`src/rtl/fetch_queue.sv`:
```
// Instruction fetch front end: one-outstanding imem requester feeding a small FIFO
// of {pc, instr} entries, with redirect flush and discard of stale responses.
module fetch_queue #(
  parameter int          DEPTH    = 2,
  parameter logic [15:0] RESET_PC = 16'h0000
) (
  input  logic        clock,
  input  logic        reset,
  output logic        imem_req,
  output logic [15:0] imem_addr,
  input  logic        imem_ack,
  input  logic [15:0] imem_rdata,
  input  logic        redirect,
  input  logic [15:0] redirect_pc,
  output logic        ir_valid,
  output logic [15:0] ir,
  output logic [15:0] ir_pc,
  input  logic        ir_ready
);

  localparam int AW = (DEPTH > 1) ? $clog2(DEPTH) : 1;
  localparam int CW = AW + 1;

  // S_IDLE: nothing outstanding; S_WAIT: response kept; S_DROP: response discarded
  typedef enum logic [1:0] {S_IDLE, S_WAIT, S_DROP} state_e;

  state_e        state_q, state_d;
  logic [15:0]   fetch_pc_q, fetch_pc_d;
  logic [15:0]   addr_q, addr_d;
  logic [15:0]   q_pc_q [DEPTH];
  logic [15:0]   q_ir_q [DEPTH];
  logic [AW-1:0] rd_ptr_q, wr_ptr_q;
  logic [CW-1:0] count_q, count_d, count_after;
  logic          push, pop, space, free;

  assign ir_valid  = (count_q != '0);
  assign ir        = q_ir_q[rd_ptr_q];
  assign ir_pc     = q_pc_q[rd_ptr_q];
  assign imem_req  = (state_q != S_IDLE);
  assign imem_addr = addr_q;

  always_comb begin
    pop         = ir_valid && ir_ready && !redirect;
    push        = imem_ack && (state_q == S_WAIT) && !redirect;
    count_after = count_q + CW'(push) - CW'(pop);
    space       = (count_after < CW'(DEPTH));
    // A stray ack in S_IDLE is harmless here: free is already true and push stays low.
    free        = (state_q == S_IDLE) || imem_ack;
    state_d     = state_q;
    fetch_pc_d  = fetch_pc_q;
    addr_d      = addr_q;
    count_d     = count_after;
    if (redirect) begin
      count_d    = '0;
      fetch_pc_d = redirect_pc & 16'hFFFE;
      state_d    = ((state_q != S_IDLE) && !imem_ack) ? S_DROP : S_IDLE;
    end else begin
      if (push) fetch_pc_d = fetch_pc_q + 16'd2;
      if (free) begin
        state_d = space ? S_WAIT : S_IDLE;
        if (space) addr_d = fetch_pc_d;
      end
    end
  end

  always_ff @(posedge clock or posedge reset) begin
    if (reset) begin
      state_q    <= S_IDLE;
      fetch_pc_q <= RESET_PC;
      addr_q     <= RESET_PC;
      rd_ptr_q   <= '0;
      wr_ptr_q   <= '0;
      count_q    <= '0;
      for (int i = 0; i < DEPTH; i++) begin
        q_pc_q[i] <= '0;
        q_ir_q[i] <= '0;
      end
    end else begin
      state_q    <= state_d;
      fetch_pc_q <= fetch_pc_d;
      addr_q     <= addr_d;
      count_q    <= count_d;
      if (redirect) begin
        rd_ptr_q <= '0;
        wr_ptr_q <= '0;
      end else begin
        if (push) begin
          q_pc_q[wr_ptr_q] <= fetch_pc_q;
          q_ir_q[wr_ptr_q] <= imem_rdata;
          wr_ptr_q         <= wr_ptr_q + AW'(1);
        end
        if (pop) rd_ptr_q <= rd_ptr_q + AW'(1);
      end
    end
  end

  a_ack_needs_request: assert property (@(posedge clock) disable iff (reset)
    imem_ack |-> (state_q != S_IDLE));

endmodule

```
`config.mk`:
```
export PLATFORM = ihp-sg13g2
export DESIGN_NAME = fetch_queue
export DESIGN_NICKNAME = d
export VERILOG_FILES = /design/src/rtl/fetch_queue.sv
export SDC_FILE = /design/constraint.sdc
export NUM_CORES = 1
export LEC_CHECK = 0
export ABC_CLOCK_PERIOD_IN_PS = 1800
export BUFFER_PORTS_ARGS = -buffer_cell sg13g2_buf_2
export CELL_PAD_IN_SITES_DETAIL_PLACEMENT = 2
export CELL_PAD_IN_SITES_GLOBAL_PLACEMENT = 2
export CORE_ASPECT_RATIO = 0.9
export CORE_MARGIN = 20
export CORE_UTILIZATION = 37
export DETAILED_ROUTE_END_ITERATION = 8
export PLACE_DENSITY_LB_ADDON = 0.1
export SLEW_MARGIN = 20
export SYNTH_ARGS = -nofsm -noshare
export SYNTH_HDL_FRONTEND = slang
export SYNTH_SLANG_ARGS = --single-unit
```
`constraint.sdc`:
```
create_clock -name clock -period 1.8 [get_ports clock]
set_clock_uncertainty 0.1 [all_clocks]
set_input_delay 0 -clock clock [delete_from_list [all_inputs] [get_ports clock]]
set_output_delay 0 -clock clock [all_outputs]
set_load 0.05 [all_outputs]
```
`ihp-sg13g2_excerpts/config.mk`:
```
# Excerpt of ihp-sg13g2/config.mk
# The design's config.mk overrides what is set with ?=.
export DONT_USE_CELLS += \
sg13g2_lgcp_1 \
sg13g2_sighold \
sg13g2_slgcp_1 \
sg13g2_dfrbp_2
export IO_PLACER_V ?= Metal2
export IO_PLACER_H ?= Metal3
export MIN_ROUTING_LAYER    ?= Metal2
export MAX_ROUTING_LAYER    ?= Metal5
```
`ihp-sg13g2_excerpts/tech.lef`:
```
# Excerpt of ihp-sg13g2/lef/sg13g2_tech.lef
LAYER Metal1
  TYPE ROUTING ;
  DIRECTION HORIZONTAL ;
  PITCH 0.42 ;
  WIDTH 0.16 ;
END Metal1
LAYER Metal2
  TYPE ROUTING ;
  DIRECTION VERTICAL ;
  PITCH 0.48 ;
  WIDTH 0.20 ;
END Metal2
LAYER Metal3
  TYPE ROUTING ;
  DIRECTION HORIZONTAL ;
  PITCH 0.42 ;
  WIDTH 0.20 ;
END Metal3
LAYER Metal4
  TYPE ROUTING ;
  DIRECTION VERTICAL ;
  PITCH 0.48 ;
  WIDTH 0.20 ;
END Metal4
LAYER Metal5
  TYPE ROUTING ;
  DIRECTION HORIZONTAL ;
  PITCH 0.42 ;
  WIDTH 0.20 ;
END Metal5
# Excerpt of ihp-sg13g2/lef/sg13g2_stdcell.lef
SITE CoreSite
  CLASS CORE ;
  SIZE 0.48 BY 3.78 ;
END CoreSite
```
`ihp-sg13g2_excerpts/setRC.tcl`:
```
# Excerpt of ihp-sg13g2/setRC.tcl
# Resistance in kohm and capacitance in pF, per um of wire. Final timing uses extracted values instead.
set_layer_rc -layer Metal2 -resistance 2.53519E-03 -capacitance 1.69121E-04
set_layer_rc -layer Metal3 -resistance 1.54329E-03 -capacitance 1.82832E-04
set_layer_rc -layer Metal4 -resistance 6.31424E-04 -capacitance 1.66454E-04
set_layer_rc -layer Metal5 -resistance 6.84051E-04 -capacitance 8.57431E-05
set_wire_rc -signal -resistance 2.07259E-03 -capacitance 1.73072E-04
set_wire_rc -clock -resistance 2.48603E-03 -capacitance 1.44812E-04
```
`ihp-sg13g2_excerpts/cells.lib`:
```
/* An excerpt, not the whole library; the values are those that the flow read. Cells: for some kinds
   of gate, the type with the most total area after synthesis (run 1). Some cells of the worst setup
   path after synthesis (run 1) are included. Delay tables are given for some arcs of that path, cut
   to the rows and columns near its slews and loads. Of an arc's conditions, only those that set its
   delay on the path are kept. Everything else is left out. */
/* ihp-sg13g2/lib/sg13g2_stdcell_typ_1p20V_25C.lib */
library (sg13g2_stdcell_typ_1p20V_25C) {
  delay_model : table_lookup;
  capacitive_load_unit (1,pf);
  leakage_power_unit : "1pW";
  time_unit : "1ns";
  voltage_unit : "1V";
  nom_temperature : 25;
  nom_voltage : 1.2;
  operating_conditions (sg13g2_stdcell_typ_1p20V_25C) {
    process : 1;
    temperature : 25;
    voltage : 1.2;
  }
  lu_table_template (TIMING_DELAY_7x7ds1) {
    variable_1 : input_net_transition;
    variable_2 : total_output_net_capacitance;
  }
  cell (sg13g2_buf_1) {
    area : 7.2576;
    cell_leakage_power : 110.317;
    pin (X) {
      direction : "output";
      function : "A";
    }
    pin (A) {
      direction : "input";
      capacitance : 0.00226339;
    }
  }
  cell (sg13g2_buf_8) {
    area : 23.5872;
    pin (X) {
      direction : "output";
      function : "A";
      timing () {
        related_pin : "A";
        timing_sense : positive_unate;
        timing_type : combinational;
        cell_fall (TIMING_DELAY_7x7ds1) {
          index_1 ("0.0186, 0.0966");
          index_2 ("0.001, 0.1872");
          values ( \
            "0.0630408, 0.128584", \
            "0.100198, 0.166951" \
          );
        }
      }
    }
    pin (A) {
      direction : "input";
      capacitance : 0.00856578;
    }
  }
  cell (sg13g2_dfrbpq_1) {
    area : 48.9888;
    cell_leakage_power : 510.516;
    pin (Q) {
      direction : "output";
      function : "IQ";
    }
    pin (CLK) {
      direction : "input";
      capacitance : 0.00276968;
    }
    pin (D) {
      direction : "input";
      capacitance : 0.00141962;
    }
    pin (RESET_B) {
      direction : "input";
      capacitance : 0.00508666;
    }
    ff (IQ,IQN) {
      clear : "RESET_B'";
      clocked_on : "CLK";
      next_state : "D";
    }
  }
  cell (sg13g2_mux2_1) {
    area : 18.144;
    cell_leakage_power : 246.339;
    pin (X) {
      direction : "output";
      function : "(!S*A0)+(S*A1)";
      timing () {
        related_pin : "S";
        timing_sense : negative_unate;
        timing_type : combinational;
        when : "(A0 * !A1)";
        cell_rise (TIMING_DELAY_7x7ds1) {
          index_1 ("0.0186, 0.0966");
          index_2 ("0.001, 0.0234");
          values ( \
            "0.115562, 0.184804", \
            "0.148863, 0.218209" \
          );
        }
      }
    }
    pin (A0) {
      direction : "input";
      capacitance : 0.00278055;
    }
    pin (A1) {
      direction : "input";
      capacitance : 0.00288461;
    }
    pin (S) {
      direction : "input";
      capacitance : 0.00505031;
    }
  }
  cell (sg13g2_nand2b_1) {
    area : 9.072;
    pin (Y) {
      direction : "output";
      function : "!(!A_N*B)";
      timing () {
        related_pin : "A_N";
        timing_sense : positive_unate;
        timing_type : combinational;
        cell_fall (TIMING_DELAY_7x7ds1) {
          index_1 ("0.0186, 0.0966, 0.174");
          index_2 ("0.001, 0.0234, 0.039");
          values ( \
            "0.0626503, 0.158686, 0.222765", \
            "0.0948581, 0.191487, 0.25572", \
            "0.11484, 0.211766, 0.276001" \
          );
        }
      }
    }
    pin (A_N) {
      direction : "input";
      capacitance : 0.00224218;
    }
    pin (B) {
      direction : "input";
      capacitance : 0.00302537;
    }
  }
  cell (sg13g2_nor2b_1) {
    area : 9.072;
    pin (Y) {
      direction : "output";
      function : "!(A+!B_N)";
      timing () {
        related_pin : "A";
        timing_sense : negative_unate;
        timing_type : combinational;
        cell_fall (TIMING_DELAY_7x7ds1) {
          index_1 ("0.0186, 0.0966, 0.174, 0.3294");
          index_2 ("0.001, 0.0234, 0.039");
          values ( \
            "0.0218649, 0.0737125, 0.108211", \
            "0.0430792, 0.119788, 0.157283", \
            "0.0544813, 0.15415, 0.198173", \
            "0.0687593, 0.205549, 0.262289" \
          );
        }
      }
    }
    pin (A) {
      direction : "input";
      capacitance : 0.00292348;
    }
    pin (B_N) {
      direction : "input";
      capacitance : 0.00226593;
    }
  }
  cell (sg13g2_o21ai_1) {
    area : 9.072;
    pin (Y) {
      direction : "output";
      function : "!((A1+A2)*B1)";
      timing () {
        related_pin : "A2";
        timing_sense : negative_unate;
        timing_type : combinational;
        cell_fall (TIMING_DELAY_7x7ds1) {
          index_1 ("0.0966, 0.174");
          index_2 ("0.001, 0.0234");
          values ( \
            "0.0625656, 0.168741", \
            "0.0752713, 0.197652" \
          );
        }
      }
    }
    pin (A1) {
      direction : "input";
      capacitance : 0.00337155;
    }
    pin (A2) {
      direction : "input";
      capacitance : 0.0033406;
    }
    pin (B1) {
      direction : "input";
      capacitance : 0.00320963;
    }
  }
  cell (sg13g2_xnor2_1) {
    area : 14.5152;
    cell_leakage_power : 194.767;
    pin (Y) {
      direction : "output";
      function : "!(A^B)";
    }
    pin (A) {
      direction : "input";
      capacitance : 0.00562179;
    }
    pin (B) {
      direction : "input";
      capacitance : 0.00508831;
    }
  }
}
```
Use of the excerpt's cells after synthesis (run 1):

Instances and area
* dfrbpq_1: number 98, total area 4800.9 µm²
* mux2_1: number 123, total area 2231.7 µm²
* xnor2_1: number 10, total area 145.2 µm²
* buf_1: number 14, total area 101.6 µm²
* nor2b_1: number 4, total area 36.3 µm²
* buf_8: number 1, total area 23.6 µm²
* nand2b_1: number 1, total area 9.1 µm²
* o21ai_1: number 1, total area 9.1 µm²
* types not in the excerpt (18): number 54, total area 526.2 µm²
* total: number 306, total area 7883.6 µm²

Cell delays on the worst setup path before layout (run 1):

No wires, ideal clock.

* kind: register -> register
* launch clock arrival: 0.0000 ns

Arc by arc
* dfrbpq_1: pins CLK to Q, edge in and out rise to fall, input transition 0.0000 ns, load capacitance 0.0073 pF, cell delay 0.1606 ns, arrival at the output 0.1606 ns
* nand2b_1: pins A_N to Y, edge in and out fall to fall, input transition 0.0325 ns, load capacitance 0.0140 pF, cell delay 0.1243 ns, arrival at the output 0.2850 ns
* nor2_2: pins B to Y, edge in and out fall to rise, input transition 0.0932 ns, load capacitance 0.0329 pF, cell delay 0.1601 ns, arrival at the output 0.4450 ns
* o21ai_1: pins A2 to Y, edge in and out rise to fall, input transition 0.1558 ns, load capacitance 0.0029 pF, cell delay 0.0825 ns, arrival at the output 0.5276 ns
* a221oi_1: pins B1 to Y, edge in and out fall to rise, input transition 0.0454 ns, load capacitance 0.0053 pF, cell delay 0.1433 ns, arrival at the output 0.6708 ns
* nor2b_1: pins A to Y, edge in and out rise to fall, input transition 0.1350 ns, load capacitance 0.0036 pF, cell delay 0.0588 ns, arrival at the output 0.7296 ns
* buf_4: pins A to X, edge in and out fall to fall, input transition 0.0399 ns, load capacitance 0.0384 pF, cell delay 0.0987 ns, arrival at the output 0.8283 ns
* buf_8: pins A to X, edge in and out fall to fall, input transition 0.0442 ns, load capacitance 0.0475 pF, cell delay 0.0917 ns, arrival at the output 0.9200 ns
* mux2_1: pins S to X, edge in and out fall to rise, input transition 0.0339 ns, load capacitance 0.0014 pF, cell delay 0.1234 ns, arrival at the output 1.0434 ns

* arrival: 1.0434 ns
* required time: 1.5814 ns
* path slack: 0.5381 ns

==> results of run 1 <==
==> cell usage after synthesis (2+ instances only) <==
master,n,area share [%]
or2_1,4,0.46
dfrbpq_1,98,61
xnor2_1,10,1.8
nor2_1,6,0.55
inv_1,3,0.21
and2_1,4,0.46
buf_1,14,1.3
a21oi_1,4,0.46
mux2_1,123,28
xor2_1,7,1.3
nor2b_1,4,0.46
nand2_1,7,0.64
nand3_1,8,0.92
nor3_1,2,0.23
==> metrics by stage <==
step	hold slack, ns	cells	cell area [sq um]
final	0.157	477	10200
after floorplan	-0.0441	307	7890
after global routing	0.142	477	10200
after global placement	0.0493	409	8780
after CTS	0.138	477	10200
after detailed placement	0.0555	409	8780
==> final timing paths <==
check	endpoint	cells past startpoint	slack, ns	startpoint
setup / recovery	q_ir_q[6]$_DFFE_PP0P_	7	0.27	redirect
hold / removal	fetch_pc_q[9]$_DFF_PP0_	3	0.16	redirect_pc[9]
setup reg to reg	q_ir_q[6]$_DFFE_PP0P_	5	0.28	state_q[1]$_DFFE_PP0P_
hold reg to reg	q_ir_q[17]$_DFFE_PP0P_	1	0.22	q_ir_q[17]$_DFFE_PP0P_
max in group asynchronous	q_ir_q[30]$_DFFE_PP0P_	6	0.76	reset
min in group asynchronous	imem_addr[10]$_DFFE_PP0P_	3	0.25	reset
==> power by group <==
part | switching (W) | internal [W] | total [W]
clock | 0.000666 | 0.00135 | 0.00202
combinational | 0.000849 | 0.000660 | 0.00151
sequential | 0.000207 | 0.00369 | 0.00389
==> worst register-to-register path, stage delays in order (launching register included) <==
cell and delay [ns]:
dfrbpq_1 0.18, nand2b_1 0.15, nor2_2 0.18, nand2_1 0.34, buf_1 0.26, mux2_1 0.18
==> cell type report <==
class,count,area [sq um]
fillers,1153,10100
flip-flops and latches,98,4800
multi-input cells,187,2910
repair buffers,156,1640
clock buffers,17,749
clock inverters,14,76.2
inverters,3,18.1
tie cells,2,14.5
==> flip-flops by register name (all words and copies together) (netlist names) <==
register    count
rd_ptr_q        1
state_q         2
imem_addr      15
q_pc_q         30
fetch_pc_q     15
q_ir_q         32
wr_ptr_q        1
count_q         2
==> routing by layer <==
| layer | track usage, % | wire length [um] | vias to the layer above |
|---|---|---|---|
| Metal1 | - | - | 1477 |
| Metal2 | 15.0 | 8390 | 1237 |
| Metal3 | 10.2 | 6840 | 12 |
| Metal4 | 0 | 87 | 0 |
| Metal5 | 0 | 0 | - |
==> cell families (layout without fill, tap and decap cells) <==
kind of cell	after synthesis	after routing	synth area share [%]
AND/OR/NAND/NOR	41	41	4.72
other	1	2	0.0921
XOR/XNOR	17	17	3.13
AO/OA/AOI/OAI	6	6	0.759
buffers and inverters	20	190	2.09
flip-flops	98	98	60.9
multiplexers	123	123	28.3
==> reports/metrics.yaml, run 1 <==
htree_levels: 4
die_h_um: 178
core-area_sq_mm: 0.0203
dieArea_sq_mm: 0.0346
max_stage_delay_ns: 0.37
required_ns: 1.87
diodes: 0
drt-vias-per-instance: 5.71
ys_seq_elements: 98
io_pins: 87
grt_setup_unrepaired: "false"
drv_slew: 0
ir_drop_mv: 7.79
hold_class: "input pin to flip-flop"
critPathMaxFanout: 8
final_common_cell: "mux2_1"
well_tap_count: 0
drv_fanout: 1
die_w_um: 194
cts_setup_buffers: 0
worstMarginPinSlew_ns: 0.335
vias: 2726
cts-buffers-inserted: 17
insertion_delay_ns: 0.30
status: "finished, violations left"
layout_common_cells: "mux2_1 (123), dfrbpq_1 (98), buf_2 (89), dlygate4sd3_1 (37), buf_1 (29)"
drt_pass1_iterations: 4
dominantRegCellSynth: "dfrbpq_1"
ant_nets: 0
path_class: "input pin to flip-flop"
hold_buffers: 37
cp.arrival_ns: 1.61
gr-total-overflow: 0
pre_cts_ws_ns: 0.261
ys.warnings.count: 1
fin_crit_sh_pct: 85.1
drive_above_1_share_pct: 23.3
synth_cell_type_count: 26
track_usage_pct: 6.19
gp_congestion: 0.502
synth_area_sq_mm: 0.00788
setup_viol: 0
grt_pass1_wl_um: 23700
finalPower_w: 0.00742
fmax_mhz: 653
period_minus_slack_ns: 1.53
grt_max_degree: 17
wl_per_cell_um: 32.1
syn_to_final_growth_pct: 29.5
power_density_mw_per_mm2: 727
clock_path_buffers: 2
post-dp-hpwl_um: 11400
path_cells: "dlygate4sd3_1 -> buf_2 -> nand2b_2 -> nor2_2 -> nand2_1 -> buf_1 -> mux2_1"
finalWorstSetupSlack_ns: 0.268
totalWireLength_um: 15300
synth.avg_cell_area_sq_um: 25.8
ctsResizeCount: 0
start_kind: "input pin"
critPathBufInv: 3
tritoncts: "done"
grt_pass1_vias: 3253
finish.utilization_pct: 50.2
cts-root-buf: "buf_8"
clk_pin_slew_ns: 0.03
drv_cap: 0
row_count: 35
start_util_pct: 38.8
antenna_found_initial: 0
cts.sink_count: 98
drt-initial-drc-count: 101
nNetsFinal: 502
path_delay_family: "buffers and inverters"
violations: "max-fanout violations"
yosysSeqAreaShare_pct: 60.9
syn_inst: 306
relSlewSlack_pct: 86.6
drcViolationCount: 0
finalHoldViolCount: 0
fin_tns_setup_ns: 0
p_leak_nw: 712
critPathCaptureType: "flip-flop"
io_buffers: 83
slowest_stage: "dlygate4sd3_1"
Note: power is estimated with default switching activity, not from simulation.
==> run 2, diff against run 1 <==
- ABC_CLOCK_PERIOD_IN_PS: 1800 -> 1600
- CORE_UTILIZATION: 37 -> 40
- clock period: 1.8 -> 1.6 ns (I/O delays scaled with it)
==> reports/metrics.yaml, run 2 (synthesis results as in run 1) <==
gp_congestion: 0.506
core-area_sq_mm: 0.0189
diodes: 0
power_frac_comb_pct: 20.3
wl_per_cell_um: 32.5
insertion_delay_ns: 0.30
worstMarginPinSlew_ns: 0.280
die_w_um: 188
wl_metal4_um: 30
ir_drop_mv: 8.74
path_cells: "dlygate4sd3_1 -> buf_2 -> nand2b_2 -> nor2_2 -> o21ai_1 -> a221oi_1 -> nor2b_1 -> buf_1 -> mux2_1"
start_kind: "input pin"
vias: 2728
cp.arrival_ns: 1.55
top_layer: "Metal4"
status: "finished, violations left"
largest_register: "q_ir_q"
fin_area_sq_mm: 0.0102
row_count: 34
well_tap_count: 0
clk_pin_slew_ns: 0.03
fin_crit_sh_pct: 92.2
drt_pass1_iterations: 4
io_buffers: 83
drt-initial-drc-count: 94
setup_viol: 0
grt_pass1_vias: 3252
wl_metal3_um: 6560
violations: "max-fanout violations"
layout_common_cells: "mux2_1 (123), dfrbpq_1 (98), buf_2 (89), dlygate4sd3_1 (35), buf_1 (28)"
grt_setup_unrepaired: "false"
swShare_pct: 23.3
dpl_cell_area_sq_mm: 0.00879
critPathMaxFanout: 8
period_minus_slack_ns: 1.48
post-dp-hpwl_um: 11400
slowest_stage: "dlygate4sd3_1"
max_stage_delay_ns: 0.37
drv_fanout: 1
power_density_mw_per_mm2: 820
drt-vias-per-instance: 5.73
clock_path_buffers: 2
hold_class: "input pin to flip-flop"
cts-buffers-inserted: 17
finalHoldViolCount: 0
p_sw_w: 0.00194
nNetsFinal: 501
cts-root-buf: "buf_8"
tritoncts: "done"
antenna_found_initial: 0
drv_cap: 0
pwr-share-clk_pct: 27.2
final_common_cell: "mux2_1"
gr-total-overflow: 0
critPathCaptureType: "flip-flop"
reg_top3: "q_ir_q x32, q_pc_q x30"
fin_tns_setup_ns: 0
dieArea_sq_mm: 0.0326
cts.sink_count: 98
fmax_mhz: 678
critPathBufInv: 3
required_ns: 1.67
ant_nets: 0
p_int_w: 0.00641
cts_setup_buffers: 0
syn_to_final_growth_pct: 29.3
largest_reg_flops: 32
wl_metal2_um: 8900
htree_levels: 4
path_delay_family: "buffers and inverters"
power_frac_seq_pct: 52.5
totalWireLength_um: 15500
drcViolationCount: 0
p_leak_nw: 620
io_pins: 87
die_h_um: 173
grt_pass1_wl_um: 24300
path_class: "input pin to flip-flop"
grt_max_degree: 17
drive_above_1_share_pct: 23.7
start_util_pct: 41.6
drv_slew: 0
relSlewSlack_pct: 88.8
track_usage_pct: 6.58
nFillCells: 1066
## run 2: power groups by stage
| stage | logic [W] | clock network (W) | registers (W) |
|---|---|---|---|
| floorplan | 0.00110 | 0 | 0.00447 |
| global placement | 0.00165 | 0 | 0.00440 |
| detailed placement | 0.00167 | 0 | 0.00442 |
| CTS | 0.00173 | 0.00233 | 0.00440 |
| global route | 0.00182 | 0.00241 | 0.00444 |
| finish | 0.00170 | 0.00228 | 0.00438 |
## run 2: stage by stage
stage	hold WS, ns	utilization (%)	setup slack, ns	total power (W)	std cells
after floorplan	-0.0441	-	0.338	0.00558	307
after global placement	0.0489	46.4	0.226	0.00604	410
after detailed placement	0.0614	46.4	0.164	0.00609	410
after CTS	0.132	53.8	0.111	0.00846	476
after global routing	0.134	53.8	0.00146	0.00867	476
final	0.148	53.8	0.125	0.00836	476
## run 2: worst paths after layout
path / endpoint / slack (ns) / cells past startpoint / startpoint
max reg2reg: imem_addr[11]$_DFFE_PP0P_ / 0.19 / 7 / state_q[1]$_DFFE_PP0P_
max: imem_addr[11]$_DFFE_PP0P_ / 0.12 / 9 / redirect
min: state_q[1]$_DFFE_PP0P_ / 0.15 / 3 / imem_ack
min in group asynchronous: q_pc_q[27]$_DFFE_PP0P_ / 0.27 / 3 / reset
min reg2reg: state_q[1]$_DFFE_PP0P_ / 0.21 / 2 / state_q[1]$_DFFE_PP0P_
max in group asynchronous: q_ir_q[28]$_DFFE_PP0P_ / 0.62 / 5 / reset
## run 2: timing repair
action | CTS | global route
endpoints found under the hold margin | 54 | 0
hold buffers | 35 | 0
setup endpoints to repair | 0 | 5
gates resized for setup | 0 | 3
## run 2: worst register-to-register path, stage by stage, from the launching register on
cell and delay [ns]:
dfrbpq_1 0.18, nand2b_1 0.14, nor2_2 0.15, o21ai_1 0.09
a221oi_1 0.18, nor2b_1 0.11, buf_1 0.17, mux2_1 0.17
## run 2: layer usage
layer	track usage, %	vias up
Metal1	-	1479
Metal2	17.1	1239
Metal3	10.0	10
Metal4	0	0
Metal5	0	-
## run 2: final cells by class
type                            instances  area [sq um]  area share [%]
Multi-Input combinational cell        187          2910            28.5
Sequential cell                        98          4800            47.1
Timing Repair Buffer                  155          1630            15.9
Tie cell                                2          14.5           0.142
Inverter                                3          18.1           0.178
Clock buffer                           17           749            7.35
Clock inverter                         14          76.2           0.747
==> run 3, diff against run 2 <==
- RECOVER_POWER: default -> 100
==> reports/metrics.yaml, run 3 (synthesis results as in run 1) <==
status: "finished, violations left"
violations: "max-fanout violations"
gp_congestion: 0.506
ant_nets: 0
drv_cap: 0
post-dp-hpwl_um: 11400
clk_pin_slew_ns: 0.03
required_ns: 1.67
drt-vias-per-instance: 5.73
drv_fanout: 1
path_delay_family: "buffers and inverters"
slowest_stage: "dlygate4sd3_1"
core-area_sq_mm: 0.0189
grt_setup_unrepaired: "false"
period_minus_slack_ns: 1.47
start_util_pct: 41.6
nFillCells: 1085
dieArea_sq_mm: 0.0326
multi_input_area_sq_mm: 0.00290
drt_pass1_iterations: 4
dp_cells: 410
diodes: 0
track_usage_pct: 6.58
wl_per_cell_um: 32.4
largest_reg_flops: 32
clock_path_buffers: 2
grt_pass1_wl_um: 24300
gr-total-overflow: 0
critPathMaxFanout: 8
max_stage_delay_ns: 0.38
setup_viol: 0
path_class: "input pin to flip-flop"
cts.sink_count: 98
holdPathStages: 3
well_tap_count: 0
rr_worst_depth: 7
totalWireLength_um: 15400
drv_slew: 0
regArea_sq_mm: 0.00480
power_density_mw_per_mm2: 820
vias: 2729
fin_tns_setup_ns: 0
critPathBufInv: 3
dpl_cell_area_sq_mm: 0.00879
final_common_cell: "mux2_1"
critPathCaptureType: "flip-flop"
drive_above_1_share_pct: 13.2
final_cells: 476
start_kind: "input pin"
grt_max_degree: 17
io_pins: 87
cts-buffers-inserted: 17
die_h_um: 173
drcViolationCount: 0
tritoncts: "done"
drt-initial-drc-count: 91
hold_class: "input pin to flip-flop"
nNetsFinal: 501
cts-root-buf: "buf_8"
p_leak_nw: 622
fin_area_sq_mm: 0.0101
grt_pass1_vias: 3252
largest_register: "q_ir_q"
cp.arrival_ns: 1.55
relSlewSlack_pct: 88.5
layout_common_cells: "mux2_1 (123), dfrbpq_1 (98), buf_1 (76), buf_2 (42), dlygate4sd3_1 (35)"
cts_setup_buffers: 0
syn_to_final_growth_pct: 28.0
insertion_delay_ns: 0.30
die_w_um: 188
fmax_mhz: 679
row_count: 34
ir_drop_mv: 5.98
io_buffers: 83
reg_top3: "q_ir_q x32, q_pc_q x30"
finalPower_w: 0.00827
worstMarginPinSlew_ns: 0.288
htree_levels: 4
path_depth: 9
antenna_found_initial: 0
fin_crit_sh_pct: 92.0
finalHoldViolCount: 0
path_cells: "dlygate4sd3_1 -> buf_2 -> nand2b_2 -> nor3_1 -> buf_1 -> nand3_1 -> nor2_1 -> xor2_1 -> mux2_1"
[run 3: power by group]
group / switching (W) / internal [W]
registers: 0.000235 / 0.00415
logic: 0.000950 / 0.000665
clock network: 0.000753 / 0.00152
[run 3: area by class of cell]
cell class	count	share of cell area (%)
clock buffer	17	7.42
multi-input combinational	187	28.8
clock inverter	14	0.755
timing repair buffer	155	15.2
sequential	98	47.6
inverter	3	0.162
tie	2	0.144
[run 3: path summary, 6_finish.rpt]
check	start	end	slack, ns
min in group asynchronous	reset	q_pc_q[27]$_DFFE_PP0P_	0.37
min reg2reg	state_q[1]$_DFFE_PP0P_	state_q[1]$_DFFE_PP0P_	0.21
min	imem_ack	state_q[1]$_DFFE_PP0P_	0.15
max in group asynchronous	reset	q_ir_q[19]$_DFFE_PP0P_	0.49
max	redirect	imem_addr[9]$_DFFE_PP0P_	0.13
max reg2reg	fetch_pc_q[2]$_DFF_PP0_	imem_addr[9]$_DFFE_PP0P_	0.20
[run 3: stage by stage]
step | setup slack (ns) | hold WS, ns | util [%]
global placement | 0.226 | 0.0489 | 46.4
detailed placement | 0.164 | 0.0614 | 46.4
floorplan | 0.338 | -0.0441 | -
finish | 0.128 | 0.149 | 53.3
global route | 0.0112 | 0.134 | 53.3
CTS | 0.111 | 0.132 | 53.8
[run 3: timing repair]
item | CTS | global route
endpoints found under the hold margin | 54 | 0
hold buffers | 35 | 0
setup endpoints to repair | 0 | 5
resized for setup | 0 | 3
[run 3: layer usage]
| layer | GRT usage [%] | wire length (um) | part of all wire, % |
|---|---|---|---|
| Metal3 | 10.0 | 6590 | 43 |
| Metal4 | 0 | 31 | 0.20 |
| Metal2 | 17.1 | 8780 | 57 |
| Metal5 | 0 | 0 | 0 |
[run 3: worst min-delay path, delay by kind of cell]
kind	cells	cell delay (ns)
AND/OR/NAND/NOR	1	0.04
buffers and inverters	2	0.46
